**src/rtl/lcd1602_writer.sv**
```systemverilog
// lcd1602_writer: HD44780 write sequencer with setup/E-pulse/hold timing and execution wait.
// Define LCD_NIBBLE_MODE_EN for a 4-bit bus (two E pulses per byte on lcd_db[7:4]).
module lcd1602_writer #(
  parameter int T_AS   = 2,
  parameter int T_PW   = 8,
  parameter int T_H    = 2,
  parameter int T_EXEC = 640,
  parameter int T_LONG = 25000,
  parameter int CW     = 16
) (
  input  logic       in_clock,
  input  logic       rst,
  input  logic       wr_stb,
  input  logic [7:0] wr_data,
  input  logic       wr_rs,
  input  logic       clr_ovr,
  output logic [7:0] lcd_db,
  output logic       lcd_rs,
  output logic       lcd_rw,
  output logic       lcd_e,
  output logic       busy,
  output logic       overrun
);
  localparam logic [2:0] IDLE  = 3'd0;
  localparam logic [2:0] SETUP = 3'd1;
  localparam logic [2:0] EHIGH = 3'd2;
  localparam logic [2:0] HOLD  = 3'd3;
  localparam logic [2:0] WAIT  = 3'd4;

  logic [2:0]    r_state, w_next;
  logic [CW-1:0] r_cnt, w_load;
  logic [7:0]    r_data;
  logic          r_rs, r_ovr, w_more, w_long;

  // clear display and return home need the long execution wait
  assign w_long = !r_rs && r_data <= 8'h03;

  always_comb begin
    w_next = r_state == SETUP ? EHIGH :
             r_state == EHIGH ? HOLD  :
             r_state == HOLD  ? (w_more ? SETUP : WAIT) : IDLE;
    w_load = w_next == SETUP ? CW'(T_AS - 1) :
             w_next == EHIGH ? CW'(T_PW - 1) :
             w_next == HOLD  ? CW'(T_H - 1)  :
             w_next == WAIT  ? (w_long ? CW'(T_LONG - 1) : CW'(T_EXEC - 1)) : '0;
  end

  always_ff @(posedge in_clock or negedge rst)
    if (!rst) begin
      r_state <= IDLE;
      r_cnt   <= '0;
      r_data  <= 8'h00;
      r_rs    <= 1'b0;
      r_ovr   <= 1'b0;
    end else begin
      r_ovr <= (wr_stb && r_state != IDLE) || (r_ovr && !clr_ovr);
      if (r_state == IDLE) begin
        if (wr_stb) begin
          r_data  <= wr_data;
          r_rs    <= wr_rs;
          r_state <= SETUP;
          r_cnt   <= CW'(T_AS - 1);
        end
      end else if (r_cnt != '0) r_cnt <= r_cnt - CW'(1);
      else begin
        r_state <= w_next;
        r_cnt   <= w_load;
      end
    end

`ifdef LCD_NIBBLE_MODE_EN
  logic r_nib;
  always_ff @(posedge in_clock or negedge rst)
    if (!rst) r_nib <= 1'b0;
    else if (r_state == IDLE && wr_stb) r_nib <= 1'b0;
    else if (r_state == HOLD && r_cnt == '0) r_nib <= 1'b1;
  assign w_more = r_state == HOLD && !r_nib;
  assign lcd_db = {r_nib ? r_data[3:0] : r_data[7:4], 4'h0};
`else
  assign w_more = 1'b0;
  assign lcd_db = r_data;
`endif

  assign lcd_rs  = r_rs;
  assign lcd_rw  = 1'b0;
  assign lcd_e   = r_state == EHIGH;
  assign busy    = r_state != IDLE;
  assign overrun = r_ovr;
endmodule
```
**config.mk**
```make
export PLATFORM = ihp-sg13g2
export DESIGN_NAME = lcd1602_writer
export DESIGN_NICKNAME = d
export VERILOG_FILES = /design/src/rtl/lcd1602_writer.sv
export SDC_FILE = /design/constraint.sdc
export NUM_CORES = 1
export LEC_CHECK = 0
export BUFFER_PORTS_ARGS = -buffer_cell sg13g2_buf_2
export CAP_MARGIN = 20
export CORE_MARGIN = 17
export CORE_UTILIZATION = 47
export CTS_CLUSTER_SIZE = 5
export DETAILED_ROUTE_END_ITERATION = 7
export PLACE_DENSITY = 0.75
export SLEW_MARGIN = 20
export SYNTH_ARGS = -nofsm -noshare
export SYNTH_HDL_FRONTEND = slang
export SYNTH_SLANG_ARGS = --single-unit
```
**constraint.sdc**
```tcl
create_clock -name in_clock -period 1.35 [get_ports in_clock]
set_clock_uncertainty 0.05 [all_clocks]
set_input_delay 0.27 -clock in_clock [delete_from_list [all_inputs] [get_ports in_clock]]
set_output_delay 0.27 -clock in_clock [all_outputs]
set_load 0.05 [all_outputs]
```
==> impl_metrics.ini <==
[sta]
number_of_failing_hold_endpoints_at_the_final_stage = 0
fanout_violations = 0
fin_crit_ps = 1260
slew_violations = 0
worst_slew_margin_rel_pct = 90.7
worst_slew_pin_slew_ps = 233
tns_ps = 0
fin_worst_hold_slack_ps = 193
maxClockFrequency_ghz = 0.795
rsz0062_at_grt = false
final.period_utilization_pct = 93.2
setup-violations-final = 0

[route]
detail-route-antenna-nets = 0
routed_wire_length_per_instance_um = 23.7
drt_drc_violations_left = 0
vias = 1288
drt_iter0_markers = 113
drt-pass1-iter-count = 4
detail_route.vias_per_cell = 6.41
route.final.wire_length_um = 4760

[die]
well_tap_count = 0
die_width_um = 110
placeableCoreArea_mm2 = 0.00545
initial_core_util_pct = 50.1
die_area_mm2 = 0.0121
num_rows = 19
fp.dieH_um = 110
ioPinCount = 26

[cts]
cts_tree = built
clk_latency_ps = 220
cts.htree.levels = 3
cts.sinks = 29
path_clk_slew_ps = 40
cts-buffers-inserted = 9
cts.path.max_buffers = 2
clk_root_buffer_cell = sg13g2_buf_4

[cells_and_area]
most_frequent_cells_in_the_layout = sg13g2_dfrbpq_1, sg13g2_buf_2, sg13g2_nand3_1
final_util_pct = 57.6
syn2layout_area_growth_pct = 15.0
final_nets = 213
most_common_cell_after_layout_fill_and_taps_aside = sg13g2_dfrbpq_1
layout-drive-gt1-share_pct = 21.9
antenna_diode_instance_count = 0

[synthesis]
synth_largest_type_area_fraction_pct = 52.1
postSynthCellCount = 158
post_synth_instance_area_mm2 = 0.00273
yosys_warnings = 1
synthTopCellsByArea = sg13g2_dfrbpq_1, sg13g2_mux2_1, sg13g2_nand3_1, sg13g2_nand2_1, sg13g2_a22oi_1
post_synthesis_register_bit_count = 29
synth_fp_nets = 171
post_synth.cell_area_avg_um2 = 17.3
synth_cell_type_count = 31
ys_seq_area_share_pct = 52.1
synth_top_cell_by_area = sg13g2_dfrbpq_1

[setup_path]
critical_path.max_fanout = 8
cp-start-kind = register
critical_path_buf_inv_count = 1
endpoint_type_of_the_worst_setup_path = register
critPathRequiredTime_ps = 1400
critical_path.cell_chain = nor4_1 > and3_2 > a21oi_2 > buf_1 > a22oi_1 > nand2_1
cp_slowest_cell = sg13g2_nor4_1
worstPathArrival_ps = 1300
cp_top_family = simple AND/OR/NAND/NOR gates
r2r_slack_ps = 90
timing.critical_path.slowest_cell_delay_ps = 240
crit_type = register to register

[global_routing]
gr-total-overflow = 0
grt_start_max_net_pins = 9
global_route.usage.metal3_pct = 10.0
antenna_found_initial = 0
globalRoute.busiestLayer = Metal2
grt_usage_pct = 6.06
global_route.usage.metal4_pct = 0
first_pass_grt_wire_length_um = 8000
gr-usage-metal2_pct = 14.8
grt_pass1_vias = 1378

[power_and_ir_drop]
power_density_mw_per_mm2 = 507
design_power_total_mw = 1.59
ir_worst_vdd_uv = 4380
power.switching_mw = 0.221
p_clk_share_pct = 28.2
comb_power_share_pct = 2.1
p_leak_nw = 159
seq_power_share_pct = 69.7
internal-power_mw = 1.37
power.switching_fraction_pct = 13.9

[run_status]
outcome = finished, final reports clean

[placed_design]
detailed_place_hpwl_um = 3660
placement.io_buffers = 24
place.gp.congestion = 0.516

[worst_hold_path]
worstHoldPathType = input pin to register

[run]
max_cap_viol_count = 0
==> through the flow <==
stage	setup slack (ps)	area, um^2	instances
final	92.0	3140	201
after global routing	8.97	3140	201
after CTS	24.5	3130	201
after detailed placement	99.4	2980	189
after global placement	115	2980	189
after floorplan	282	2730	158
==> registers in the layout (all words and copies together), names as in the netlist <==
register and flops:
lcd_db 8, r_cnt 16, r_state 3, lcd_rs 1, overrun 1
==> final timing paths <==
kind,start,to,cells past startpoint
max in group asynchronous,rst,r_cnt[9]$_DFFE_PN0P_,2
setup / recovery,r_cnt[12]$_DFFE_PN0P_,r_cnt[4]$_DFFE_PN0P_,6
hold reg to reg,r_cnt[15]$_DFFE_PN0P_,r_cnt[15]$_DFFE_PN0P_,2
min in group asynchronous,rst,lcd_db[5]$_DFFE_PN0P_,1
hold / removal,wr_data[3],lcd_db[3]$_DFFE_PN0P_,2
setup reg to reg,r_cnt[12]$_DFFE_PN0P_,r_cnt[4]$_DFFE_PN0P_,6
==> power groups by stage <==
stage               clock network, mW  logic, mW  registers [mW]
floorplan                           0    0.00440            1.12
global placement                    0     0.0325            1.12
detailed placement                  0     0.0338            1.12
finish                          0.449     0.0334            1.11
CTS                             0.459     0.0338            1.11
global route                    0.492     0.0369            1.11
==> layout make-up <==
cell class,count,area (um^2)
fill,301,2310
inverter,11,61.7
timing repair buffer,37,321
clock buffer,9,131
multi-input combinational,111,1180
sequential,29,1420
tie,1,7.26
clock inverter,3,16.3
==> synthesized netlist by cell type <==
master           count
sg13g2_dfrbpq_1     29
sg13g2_nand2_1      15
sg13g2_nand3_1      15
sg13g2_inv_1        11
sg13g2_mux2_1        9
sg13g2_o21ai_1       9
sg13g2_a21oi_1       8
sg13g2_a22oi_1       8
sg13g2_nor2_1        8
sg13g2_nor4_1        5
sg13g2_a21o_1        4
sg13g2_nand2b_1      4
sg13g2_and2_1        3
sg13g2_nor2b_1       3
sg13g2_nor3_1        3
sg13g2_or3_1         3
sg13g2_or4_1         3
sg13g2_buf_1         2
sg13g2_buf_2         2
sg13g2_nand4_1       2
sg13g2_nor4_2        2
sg13g2_a21oi_2       1
sg13g2_a221oi_1      1
sg13g2_and3_2        1
sg13g2_buf_4         1
sg13g2_buf_8         1
sg13g2_nand3b_1      1
sg13g2_nor2_2        1
sg13g2_nor3_2        1
sg13g2_or2_1         1
sg13g2_tielo         1
==> worst reg2reg max path: stages (launching register included) <==
cell             delay (ps)
sg13g2_dfrbpq_1         210
sg13g2_nor4_1           240
sg13g2_and3_2           240
sg13g2_a21oi_2          140
sg13g2_buf_1            110
sg13g2_a22oi_1           90
sg13g2_nand2_1           60
==> what timing repair did <==
action / CTS / global route
gates resized for setup: 1 / 2
pin swaps: 0 / 0
setup buffers: 0 / 0
hold buffers: 0 / 0
endpoints found under the setup margin: 1 / 14
==> layer usage <==
layer   wire length (um)  share of wire [%]
Metal2              2290                 48
Metal4               167                3.5
Metal3              2300                 48
Metal5                 0                  0
==> logic make-up (layout without fill, tap and decap cells) <==
kind of cell           count (synthesis)  in the layout  synth area share [%]
buffers and inverters                 17             60                  4.79
flip-flops                            29             29                  52.1
other                                  1              1                 0.266
AO/OA/AOI/OAI                         31             31                  11.8
multiplexers                           9              9                  5.99
AND/OR/NAND/NOR                       71             71                  25.1
Power figures use the tool's default switching activity.
